`config.mk`:
```
export PLATFORM = asap7
export DESIGN_NAME = sbox_combi
export DESIGN_NICKNAME = d
export VERILOG_FILES = /design/src/rtl/aes_pkg.sv /design/src/rtl/gf256_inv.sv /design/src/rtl/sbox_combi.sv
export SDC_FILE = /design/constraint.sdc
export NUM_CORES = 1
export LEC_CHECK = 0
export ABC_CLOCK_PERIOD_IN_PS = 5150
export BUFFER_PORTS_ARGS = -buffer_cell BUFx2_ASAP7_75t_R
export CORE_ASPECT_RATIO = 0.75
export CORE_MARGIN = 2.5
export CORE_UTILIZATION = 65
export CORNER = TC
export DETAILED_ROUTE_END_ITERATION = 10
export PLACE_DENSITY = 0.85
export SYNTH_ARGS = -nofsm -noshare
export SYNTH_HDL_FRONTEND = slang
export SYNTH_SLANG_ARGS = --single-unit
```
`constraint.sdc`:
```
# times in ps, capacitances in fF
create_clock -name clk -period 5150 [get_ports clk]
set_input_delay 1030 -clock clk [delete_from_list [all_inputs] [get_ports clk]]
set_output_delay 1030 -clock clk [all_outputs]
set_load 2 [all_outputs]
```
`src/rtl/aes_pkg.sv`:
```
// aes_pkg: shared GF(2^8) constants, multiplier and AES affine transforms
package aes_pkg;
  localparam logic [7:0] AFFINE_C     = 8'h63;
  localparam logic [7:0] INV_AFFINE_D = 8'h05;
  localparam logic [8:0] GF_POLY      = 9'h11B;
  function automatic logic [7:0] gf_mul(input logic [7:0] a, input logic [7:0] b);
    logic [7:0] p;
    logic [7:0] x;
    p = '0;
    x = a;
    for (int i = 0; i < 8; i++) begin
      p = b[i] ? (p ^ x) : p;
      x = x[7] ? ({x[6:0], 1'b0} ^ GF_POLY[7:0]) : {x[6:0], 1'b0};
    end
    return p;
  endfunction
  function automatic logic [7:0] affine(input logic [7:0] a);
    logic [7:0] b;
    b = '0;
    for (int i = 0; i < 8; i++)
      b[i] = a[i] ^ a[(i + 4) % 8] ^ a[(i + 5) % 8] ^ a[(i + 6) % 8] ^ a[(i + 7) % 8] ^ AFFINE_C[i];
    return b;
  endfunction
  function automatic logic [7:0] inv_affine(input logic [7:0] a);
    logic [7:0] b;
    b = '0;
    for (int i = 0; i < 8; i++)
      b[i] = a[(i + 2) % 8] ^ a[(i + 5) % 8] ^ a[(i + 7) % 8] ^ INV_AFFINE_D[i];
    return b;
  endfunction
endpackage

```
`src/rtl/gf256_inv.sv`:
```
// gf256_inv: combinational GF(2^8) inverse as a^254, with 0 mapping to 0
module gf256_inv
  import aes_pkg::*;
(
  input  logic [7:0] a,
  output logic [7:0] a_inv
);
  logic [7:0] a2, a3, a6, a12, a15, a30, a60, a120, a240, a252;
  // addition chain for a^254 = a^-1; zero input naturally yields zero
  always_comb begin
    a2    = gf_mul(a, a);
    a3    = gf_mul(a2, a);
    a6    = gf_mul(a3, a3);
    a12   = gf_mul(a6, a6);
    a15   = gf_mul(a12, a3);
    a30   = gf_mul(a15, a15);
    a60   = gf_mul(a30, a30);
    a120  = gf_mul(a60, a60);
    a240  = gf_mul(a120, a120);
    a252  = gf_mul(a240, a12);
    a_inv = gf_mul(a252, a2);
  end
endmodule

```
`src/rtl/sbox_combi.sv`:
```
// sbox_combi: AES forward/inverse S-box with optional registered copy
module sbox_combi
  import aes_pkg::*;
#(
  parameter bit OUT_REG = 1
) (
  input  logic       clk,
  input  logic       rst,
  input  logic       en_or_de,
  input  logic [7:0] sbox_in,
  output logic [7:0] sbox_out,
  output logic [7:0] sbox_out_q
);
  logic [7:0] pre_inv, post_inv;
  // pre-inverse mux: decrypt undoes the affine step before inversion
  always_comb pre_inv = en_or_de ? sbox_in : inv_affine(sbox_in);
  gf256_inv u_inv (.a(pre_inv), .a_inv(post_inv));
  // post-inverse mux: encrypt applies the affine step after inversion
  always_comb sbox_out = en_or_de ? affine(post_inv) : post_inv;
  if (OUT_REG) begin : g_reg
    logic [7:0] out_d, out_q;
    // registered copy simply follows the combinational result
    always_comb out_d = sbox_out;
    // output register with synchronous clear
    always_ff @(posedge clk)
      if (rst) out_q <= '0;
      else out_q <= out_d;
    assign sbox_out_q = out_q;
  end else begin : g_noreg
    assign sbox_out_q = '0;
  end
endmodule

```
Yosys cells after proc, flatten, opt, wreduce, memory -nomap -nowiden
Cells that the tools add are included.

operators by class
  bitwise operators = 204
  mux-type cells = 167

operators by type and width
  cell           number
  $mux W8        90
  $xor A8 B8 Y8  77
  $mux W5        77
  $not A4 Y4     77
  $xor A1 B1 Y1  44
  $not A1 Y1     6

storage, ports and cells
  input bits = 11
  word-level logic and storage cells = 372
  flip-flop bits (word level) = 8

Longest topological paths before layout
Gate-level depths: netlist of run 1.

  depth in word-level cells = 186
  gate-level depth with buffers = 66
  gate-level depth less buffers = 57

Hierarchy
From an unflattened synthesis of run 1, not the netlist that was laid out.

second synthesis, totals
  cells, all modules = 1494
  area total of the unflattened synthesis = 178.313 um2

by module, submodules not included
  module      area an instance (um2)  sequential area each (um2)  times used  cells an instance
  gf256_inv   164.390                 0.000                       1           1380
  sbox_combi  13.924                  2.333                       1           114

Least setup slack after synthesis of run 1
OpenSTA, ideal clock, no wires.

  kind = input to output
  start = input port sbox_in[7]
  end = output port sbox_out[4]
  path buffers = 6
  setup slack = 1111.2 ps
  arrival time = 3008.8 ps
  cell stages on the path = 63
  required time = 4120.0 ps
  cell sequence = BUFx4f INVx1 XNOR2x1 OA21x2 BUFx6f XNOR2x2 AO21x1 OA211x2 XOR2x2 XNOR2x2 OR4x1 AO21x1 NAND3x1 AND2x4 XNOR2x2 INVx2 AND5x1 OR3x1 (+27 left out) AO211x2 AO21x1 AO21x2 NAND2x1 XNOR2x2 OA211x2 OR3x1 BUFx3 AO21x1 AND2x2 OR4x1 AND4x1 OR3x1 AO21x1 NAND2x1 XNOR2x2 OR3x1 AND2x2

on the way
  cells in the longest elaborated chain, start to end = 176
  elaborated cells on any way between the ends = 332
  those cells by class = 167 x mux; 165 x bitwise

ends and longest elaborated chain
  element                                                 line              text
  from (decl)                                             sbox_combi.sv:10  input logic [7:0] sbox_in,
  $xor A1 B1 Y1                                           aes_pkg.sv:28     b[i] = a[(i + 2) % 8] ^ a[(i + 5) % 8] ^ a[(i + 7) % 8] ^ INV_AFFINE_D[i];
  $xor A1 B1 Y1 or $not A1 Y1 (tied branches)             n/a
  $not A1 Y1 (no source line) or $mux W8 (tied branches)  n/a
  $mux W8 *                                               sbox_combi.sv:16  always_comb pre_inv = en_or_de ? sbox_in : inv_affine(sbox_in);
  $not A4 Y4 (no source line) (tied with other cells)     n/a
  $mux W5 (tied with other cells)                         aes_pkg.sv:13     x = x[7] ? ({x[6:0], 1'b0} ^ GF_POLY[7:0]) : {x[6:0], 1'b0};
  $xor A8 B8 Y8 or $mux W8 (tied branches)                aes_pkg.sv:12     p = b[i] ? (p ^ x) : p;
  $mux W8 or $xor A8 B8 Y8 (tied branches)                aes_pkg.sv:12
  (+157 left out)                                         n/a
  $xor A8 B8 Y8                                           aes_pkg.sv:12
  $mux W8                                                 aes_pkg.sv:12
  $xor A8 B8 Y8                                           aes_pkg.sv:12
  $mux W8                                                 aes_pkg.sv:12
  $xor A8 B8 Y8                                           aes_pkg.sv:12
  $mux W8 *                                               aes_pkg.sv:12
  $xor A1 B1 Y1 (4 in a row)                              aes_pkg.sv:21     b[i] = a[i] ^ a[(i + 4) % 8] ^ a[(i + 5) % 8] ^ a[(i + 6) % 8] ^ a[(i + 7) % 8] ^ AFFINE_C[i];
  $mux W8 *                                               sbox_combi.sv:19  always_comb sbox_out = en_or_de ? affine(post_inv) : post_inv;
  to (decl)                                               sbox_combi.sv:11  output logic [7:0] sbox_out,

Every way passes the cells marked *; elsewhere a longest branch is shown, timed or not.

Final worst setup path of run 1
  start = input port en_or_de
  end = output port sbox_out[4]

on the way
  cells in the longest elaborated chain, start to end = 174
  elaborated cells on any way between the ends = 325
  those cells by class = 167 x mux; 158 x bitwise

ends and longest elaborated chain
  element                                              line                          text
  from (decl)                                          sbox_combi.sv:9               input logic en_or_de,
  $mux W8                                              sbox_combi.sv:16
  $not A4 Y4 (no source line) (tied with other cells)  n/a
  $mux W5 or $xor A8 B8 Y8 (tied branches)             aes_pkg.sv:13, aes_pkg.sv:12
  $xor A8 B8 Y8 or $mux W8 (tied branches)             aes_pkg.sv:12
  $mux W8 or $xor A8 B8 Y8 (tied branches)             aes_pkg.sv:12
  $xor A8 B8 Y8 or $mux W8 (tied branches)             aes_pkg.sv:12
  $mux W8 or $xor A8 B8 Y8 (tied branches)             aes_pkg.sv:12
  $xor A8 B8 Y8 or $mux W8 (tied branches)             aes_pkg.sv:12
  (+155 left out)                                      n/a
  $xor A8 B8 Y8                                        aes_pkg.sv:12
  $mux W8                                              aes_pkg.sv:12
  $xor A8 B8 Y8                                        aes_pkg.sv:12
  $mux W8                                              aes_pkg.sv:12
  $xor A8 B8 Y8                                        aes_pkg.sv:12
  $mux W8                                              aes_pkg.sv:12
  $xor A1 B1 Y1 (4 in a row)                           aes_pkg.sv:21
  $mux W8 *                                            sbox_combi.sv:19

Marked as above.

==> impl_metrics.csv, run 1 <==
group,metric,value,unit
run_status,status,"complete, no violations",
synthesis,synth_area_leader_cell,"XNOR2x2",
grt,grt_max_degree,34,
setup_path,critPathLaunchType,"primary input",
floorplanning,start_util,66.96,%
timing,period_share,87.55,%
setup_path,cp.required,4120,ps
setup_path,cp_common_cell,"XNOR2x2",
detailed_routing,drtIter0Drc,307,
clocking,path_clk_slew,13,ps
grt,grtUsageTotal,9.615,%
synthesis,yosysUniqueCellTypes,50,
setup_path,cp_max_fo,33,
timing,period_needed,4509,ps
placed_design,pre_cts_ws,682.5,ps
clocking,post_cts.repair.setup_buffers,0,
placed_design,io_buffer_count,26,
timing,fmax,0.2218,GHz
floorplanning,die_y,19.98,µm
setup_path,critical_path_arrival,3479,ps
clocking,numCtsBuffers,3,
synthesis,synth_area,194.5,µm²
setup_path,cp_slowest_cell,"XNOR2x1",
detailed_routing,drtPass1Iterations,4,
synthesis,syn_avg_cell_area,0.1202,µm²
timing,rsz0062_at_grt,"no",
synthesis,synthFlopType,"DFFHQNx1",
final_layout,drive_above_1_share,54.21,%
grt,grt_pass1_vias,12720,
synthesis,yosysMostFrequentCell,"XNOR2x2",
setup_path,cpPeakStageDelay,95,ps
timing,setup_viol,0,
synthesis,synthesis.nets,1629,
floorplanning,die_w,24.98,µm
clocking,cts_root_buffer,"BUFx4",
synthesis,synth_cells,1618,
floorplanning,ios,27,
detailed_routing,viasPerCell,8.697,
grt,grt_pass1_wl,6529,µm
final_layout,fin_cells,1676,
timing,finalHoldViolations,0,
timing,drv_slew,0,
clocking,htreeDepth,1,
min_path,min_path_type,"primary input to register",
clocking,cts_tree,"done",
clocking,hold_buffers,0,
placed_design,place_congestion,0.5983,
floorplanning,rows,54,
detailed_routing,drc,0,
final_layout,fillers,1534,
synthesis,ys_seq_area_share,1.199,%
run,drv_cap,0,
timing,fin_ws,641.2,ps
synthesis,synth_top_area_share,31.33,%
grt,grt_overflow_total,0,
clocking,cts_buffer_depth,2,
timing,tns,0,ps
setup_path,worstSetupEndpointType,"output port",
clocking,post_cts_resized,0,
setup_path,critical_path_class,"primary input to output port",
final_layout,largest_reg_flops,8,
synthesis,synth_common_cells,"XNOR2x2 (380), AND2x2 (193), AO21x1 (128)",
floorplanning,die_area,499.0,µm²
synthesis,synthTopCellsByArea,"XNOR2x2 (31%), AND2x2 (8.7%), AO21x1 (5.8%)",
placed_design,dp_cells,1673,
final_layout,final_nets,1581,
synthesis,synthArstFlopShare,0,%
timing,worstMarginPinSlew,243.2,ps
timing,slew_headroom,23.99,%
floorplanning,coreArea,290.5,µm²
synthesis,yosys_warnings,1,
detailed_routing,vias,14580,
synthesis,synth_seq_cells,8,
detailed_routing,routed_wirelength,4180,µm
final_layout,syn_to_final_growth,-0.6220,%
detailed_routing,routedWlPerCell,2.494,µm
clocking,clock-sinks,8,
final_layout,num_antenna_cells,0,
detailed_routing,ant_nets,0,
placed_design,dp_hpwl,3307,µm
[worst max-delay path, delay by kind of cell]
kind                   cells  cell delay (ps)
XOR/XNOR                  15              711
AND/OR/NAND/NOR           25              955
buffers and inverters      4              161
AO/OA/AOI/OAI             14              583
[cells by family after synthesis]
kind of cell / count (synthesis) / synth area share [%]
buf+inv: 129 / 4.505
xor+xnor: 475 / 39.48
compound gates: 446 / 26.65
simple gates: 559 / 28.11
flops: 8 / 1.199
fa+ha+maj: 1 / 0.06746
[metrics by stage]
step                hold WS [ps]  utilization, %  instance area (µm²)
detailed placement          1079           66.44                193.0
CTS                         1029           66.54                193.3
floorplan                   1056               -                194.5
finish                      1029           66.54                193.3
global placement            1077           66.44                193.0
global route                1033           66.54                193.3
[path summary, 6_finish.rpt]
check	startpoint	end	slack, ps	depth (start not counted)
worst max-delay path	en_or_de	sbox_out[4]	641	58
worst min-delay path	rst	sbox_out_q[4]$_SDFF_PP0_	1029	3
[area by class of cell]
type | count | area (µm²) | area share [%]
Clock buffer | 3 | 0.3062 | 0.1584
Inverter | 50 | 2.202 | 1.139
Multi-Input combinational cell | 1481 | 183.4 | 94.89
Sequential cell | 8 | 2.333 | 1.207
Tap cell | 108 | 3.149 | 1.629
Timing Repair Buffer | 26 | 1.895 | 0.9805
[layout by cell type (no fill, tap or decap), types with 32 or more instances in the layout]
cell       n
OA21x2    83
AO21x1   128
OA211x2   47
NAND3x1   40
OAI21x1   47
AND2x2   193
XOR2x2    53
OR3x1     52
NAND2x1   92
AND3x1    58
INVx1     49
XNOR2x2  380
NOR2x1    32
XNOR2x1   39
[metal layers]
layer | GRT usage (%) | wire, µm
M6 | 0 | 0
M5 | 0.5201 | 42
M7 | 0 | 1
M4 | 1.900 | 599
M3 | 18.42 | 1955
M2 | 25.44 | 1582
Power of run 1 is not shown: default switching activity piles up to over one toggle a cycle in this logic, so the estimate is an artifact.
==> run 2: changes to the inputs <==
--- a/config.mk
+++ b/config.mk
@@ -5,14 +5,14 @@
 export SDC_FILE = /design/constraint.sdc
 export NUM_CORES = 1
 export LEC_CHECK = 0
-export ABC_CLOCK_PERIOD_IN_PS = 5150
+export ABC_CLOCK_PERIOD_IN_PS = 3800
 export BUFFER_PORTS_ARGS = -buffer_cell BUFx2_ASAP7_75t_R
 export CORE_ASPECT_RATIO = 0.75
 export CORE_MARGIN = 2.5
-export CORE_UTILIZATION = 65
+export CORE_UTILIZATION = 59
 export CORNER = TC
 export DETAILED_ROUTE_END_ITERATION = 10
-export PLACE_DENSITY = 0.85
+export PLACE_DENSITY = 0.81
 export SYNTH_ARGS = -nofsm -noshare
 export SYNTH_HDL_FRONTEND = slang
 export SYNTH_SLANG_ARGS = --single-unit
==> constraint.sdc (replaced) <==
# times in ps, capacitances in fF
create_clock -name clk -period 3800 [get_ports clk]
set_input_delay 760 -clock clk [delete_from_list [all_inputs] [get_ports clk]]
set_output_delay 760 -clock clk [all_outputs]
set_load 2 [all_outputs]
==> run 2 against run 1 <==
Compared with the run above:
- flip-flop and latch count unchanged
- first-iteration DRC count up 10%
- sequential share of layout area about the same
- wire length up 5.8%
- global-route usage down 0.39 points
- core utilization down 4.5 points
- critical path type unchanged
==> impl_metrics.csv, run 2 (synthesis results as in run 1) <==
group,metric,value,unit
clocking,cts_tree,"done",
clocking,cts_root_buffer,"BUFx4",
setup_path,cpPeakStageDelay,59,ps
detailed_routing,ant_nets,0,
grt,grt_pass1_vias,12730,
setup_path,cp_common_cell,"XNOR2x2",
timing,tns,0,ps
setup_path,worstSetupStartpoint,"en_or_de",
grt,grt_max_degree,24,
final_layout,final_nets,1644,
clocking,hold_buffers,0,
detailed_routing,vias,15130,
final_layout,num_antenna_cells,0,
timing,fmax,0.2660,GHz
timing,setup_viol,0,
floorplanning,ios,27,
setup_path,worstSetupEndpointType,"output port",
detailed_routing,drc,0,
floorplanning,rows,57,
timing,worstMarginPinSlew,122.5,ps
timing,slew_headroom,61.73,%
placed_design,dp_hpwl,3451,µm
timing,finalHoldViolations,0,
timing,drv_slew,0,
clocking,cts_buffer_depth,2,
clocking,path_clk_slew,13,ps
detailed_routing,drtPass1Iterations,4,
detailed_routing,drtIter0Drc,339,
final_layout,largest_reg_flops,8,
setup_path,critical_path_arrival,2999,ps
run_status,status,"complete, no violations",
grt,grt_pass1_wl,6733,µm
clocking,clock-sinks,8,
timing,period_share,98.92,%
grt,grtUsageTotal,9.224,%
setup_path,critPathLaunchType,"primary input",
detailed_routing,routedWlPerCell,2.534,µm
floorplanning,die_y,20.73,µm
detailed_routing,viasPerCell,8.668,
placed_design,place_congestion,0.6117,
run,drv_cap,0,
detailed_routing,routed_wirelength,4422,µm
grt,grt_overflow_total,0,
final_layout,layout_commonest_cell,"XNOR2x2",
clocking,htreeDepth,1,
floorplanning,die_area,538.1,µm²
floorplanning,coreArea,321.6,µm²
floorplanning,die_w,25.97,µm
timing,rsz0062_at_grt,"no",
setup_path,cp.required,3040,ps
final_layout,drive_above_1_share,56.22,%
setup_path,path_depth,60,
placed_design,io_buffer_count,26,
floorplanning,start_util,60.48,%
min_path,min_path_type,"primary input to register",
setup_path,crit_end,"sbox_out[4]",
final_layout,mostFrequentLayoutCells,"XNOR2x2 (380), AND2x2 (193), AO21x1 (128)",
setup_path,critical-path-top-delay-family,"simple AND/OR/NAND/NOR gates",
setup_path,cp_slowest_cell,"XOR2x2",
clocking,numCtsBuffers,3,
setup_path,path_buf_inv,6,
setup_path,critical_path_class,"primary input to output port",
setup_path,cp_max_fo,19,
min_path,hold_start,"rst",
final_layout,syn_to_final_growth,2.511,%
timing,period_needed,3759,ps
## run 2: cell types whose count changed in the layout (fill, tap and decap cells not counted), sizes merged
cell	previous run	this run
BUF	29	92
## run 2: worst min-delay path by stage
stage / endpoint / slack (ps) / depth (start not counted)
floorplan: sbox_out_q[4]$_SDFF_PP0_ / 786 / 2
global placement: sbox_out_q[4]$_SDFF_PP0_ / 808 / 3
detailed placement: sbox_out_q[4]$_SDFF_PP0_ / 809 / 3
CTS: sbox_out_q[4]$_SDFF_PP0_ / 759 / 3
global route: sbox_out_q[4]$_SDFF_PP0_ / 761 / 3
finish: sbox_out_q[4]$_SDFF_PP0_ / 760 / 3
## run 2: cell type report
cell class	count	area [µm²]
Clock buffer	3	0.3062
Fill cell	1613	122.2
Inverter	50	2.231
Multi-Input combinational cell	1481	183.5
Sequential cell	8	2.333
Tap cell	114	3.324
Timing Repair Buffer	89	7.698
## run 2: per-layer routing
| layer | vias up | wire length (µm) | global-route usage (%) |
|---|---|---|---|
| M1 | 5585 | - | - |
| M2 | 8405 | 1707 | 24.35 |
| M3 | 1094 | 2089 | 17.91 |
| M4 | 41 | 595 | 1.660 |
| M5 | 0 | 29 | 0.3967 |
| M6 | 0 | 0 | 0 |
| M7 | - | 0 | 0 |
## run 2: timing repair
item,CTS,global route
pin swaps,1,6
setup buffers,2,39
gates resized for setup,0,7
setup endpoints to repair,2,8
## run 2: metrics by stage
stage	hold slack, ps	instances	area (µm²)	utilization, %	setup slack (ps)
after floorplan	786.3	1618	194.5	-	301.2
after global placement	807.6	1701	195.2	60.68	25.92
after detailed placement	808.9	1701	195.2	60.68	1.274
after CTS	759.1	1706	195.6	60.83	6.955
after global routing	760.7	1745	199.4	62.00	2.913
final	759.7	1745	199.4	62.00	41.06
Power of run 2 is left out for the same reason.
==> run 3: changes to the inputs <==
--- a/config.mk
+++ b/config.mk
@@ -6,7 +6,7 @@
 export NUM_CORES = 1
 export LEC_CHECK = 0
 export ABC_CLOCK_PERIOD_IN_PS = 3800
-export BUFFER_PORTS_ARGS = -buffer_cell BUFx2_ASAP7_75t_R
+export BUFFER_PORTS_ARGS = -buffer_cell BUFx4_ASAP7_75t_R
 export CORE_ASPECT_RATIO = 0.75
 export CORE_MARGIN = 2.5
 export CORE_UTILIZATION = 59
==> run 3 against run 2 <==
Compared with the run above:
- final cell count down 1.0%
- core utilization fell by 0.29 points
- non-clock buffer count decreased by 19
- fmax is 0.24% higher
- wire length decreased by 2.2%
- die area did not move
- via count is 1.0% lower
- critical path type unchanged
- largest cell class unchanged
- highest routed layer is now M6
==> impl_metrics.csv, run 3 (synthesis results as in run 1) <==
group,metric,value,unit
setup_path,cp_max_fo,34,
timing,drv_slew,0,
timing,hold_slack,766.0,ps
placed_design,place_congestion,0.6149,
detailed_routing,routedWlPerCell,2.505,µm
placed_design,dp_cells,1700,
setup_path,worstSetupStartpoint,"en_or_de",
final_layout,largest_reg_flops,8,
grt,grt_max_degree,34,
setup_path,cpPeakStageDelay,57,ps
grt,grt_overflow_total,0,
timing,fmax,0.2667,GHz
final_layout,final_nets,1626,
detailed_routing,routed_wirelength,4326,µm
min_path,hold_start,"rst",
final_layout,syn_to_final_growth,2.024,%
final_layout,num_antenna_cells,0,
setup_path,worstSetupEndpointType,"output port",
timing,setup_viol,0,
setup_path,critical_path_arrival,2990,ps
clocking,numCtsBuffers,3,
grt,grt_pass1_vias,12930,
final_layout,mostFrequentLayoutCells,"XNOR2x2 (381), AND2x2 (193), AO21x1 (128)",
run,drv_cap,0,
clocking,cts_buffer_depth,2,
floorplanning,die_y,20.73,µm
detailed_routing,vias,14970,
min_path,min_path_type,"primary input to register",
timing,period_needed,3750,ps
grt,grtUsageTotal,9.033,%
detailed_routing,drtIter0Drc,387,
final_layout,fin_cells,1727,
timing,worstMarginPinSlew,120.2,ps
detailed_routing,viasPerCell,8.669,
run_status,status,"complete, no violations",
detailed_routing,drtPass1Iterations,4,
clocking,cts_root_buffer,"BUFx4",
floorplanning,ios,27,
detailed_routing,ant_nets,0,
setup_path,cp_slowest_cell,"OR3x2",
placed_design,io_buffer_count,26,
floorplanning,die_w,25.97,µm
floorplanning,rows,57,
placed_design,dp_hpwl,3417,µm
timing,slew_headroom,62.43,%
setup_path,cp_common_cell,"XNOR2x2",
timing,period_share,98.69,%
timing,tns,0,ps
floorplanning,die_area,538.1,µm²
clocking,htreeDepth,1,
final_layout,fillers,1669,
setup_path,critical_path_class,"primary input to output port",
grt,grt_pass1_wl,6631,µm
clocking,cts_tree,"done",
setup_path,critPathLaunchType,"primary input",
clocking,path_clk_slew,13,ps
timing,finalHoldViolations,0,
detailed_routing,drc,0,
final_layout,drive_above_1_share,55.92,%
setup_path,cp.required,3040,ps
timing,rsz0062_at_grt,"no",
clocking,clock-sinks,8,
floorplanning,start_util,60.48,%
final_layout,layout_commonest_cell,"XNOR2x2",
floorplanning,coreArea,321.6,µm²
## run 3: through the flow
stage,util (%),cell area [µm²],setup slack [ps]
floorplan,-,194.5,301.2
CTS,60.99,196.1,3.486
global route,61.71,198.5,1.497
global placement,60.89,195.8,35.00
finish,61.71,198.5,49.93
detailed placement,60.89,195.8,5.743
## run 3: path summary, 6_finish.rpt
check,endpoint,slack [ps],cells past startpoint
worst min-delay path,sbox_out_q[4]$_SDFF_PP0_,766,3
worst max-delay path,sbox_out[4],50,59
## run 3: worst max-delay path: cells and delay by family
family / cells / cell delay, ps
AND/OR/NAND/NOR: 22 / 802
XOR/XNOR: 17 / 717
AO/OA/AOI/OAI: 16 / 554
buffers and inverters: 4 / 127
## run 3: area by class of cell
| type | count | area [µm²] | share of cell area, % |
|---|---|---|---|
| Tap cell | 114 | 3.324 | 1.675 |
| Inverter | 50 | 2.231 | 1.124 |
| Clock buffer | 3 | 0.3062 | 0.1543 |
| Multi-Input combinational cell | 1482 | 183.7 | 92.57 |
| Sequential cell | 8 | 2.333 | 1.175 |
| Timing Repair Buffer | 70 | 6.561 | 3.306 |
## run 3: metal layers
metal / vias to the layer above / GRT usage (%) / wire length (µm)
M1: 5558 / - / -
M4: 47 / 1.724 / 575
M2: 8251 / 23.56 / 1672
M3: 1114 / 17.65 / 2045
M7: - / 0 / 0
M6: 0 / 0 / 2
M5: 2 / 0.4774 / 31
## run 3: timing repair
action                                  in CTS  in global routing
endpoints found under the setup margin       0                  8
hold buffers                                 0                  0
gates resized for setup                      0                  9
setup buffers                                0                 23
Power of run 3 is left out for the same reason.
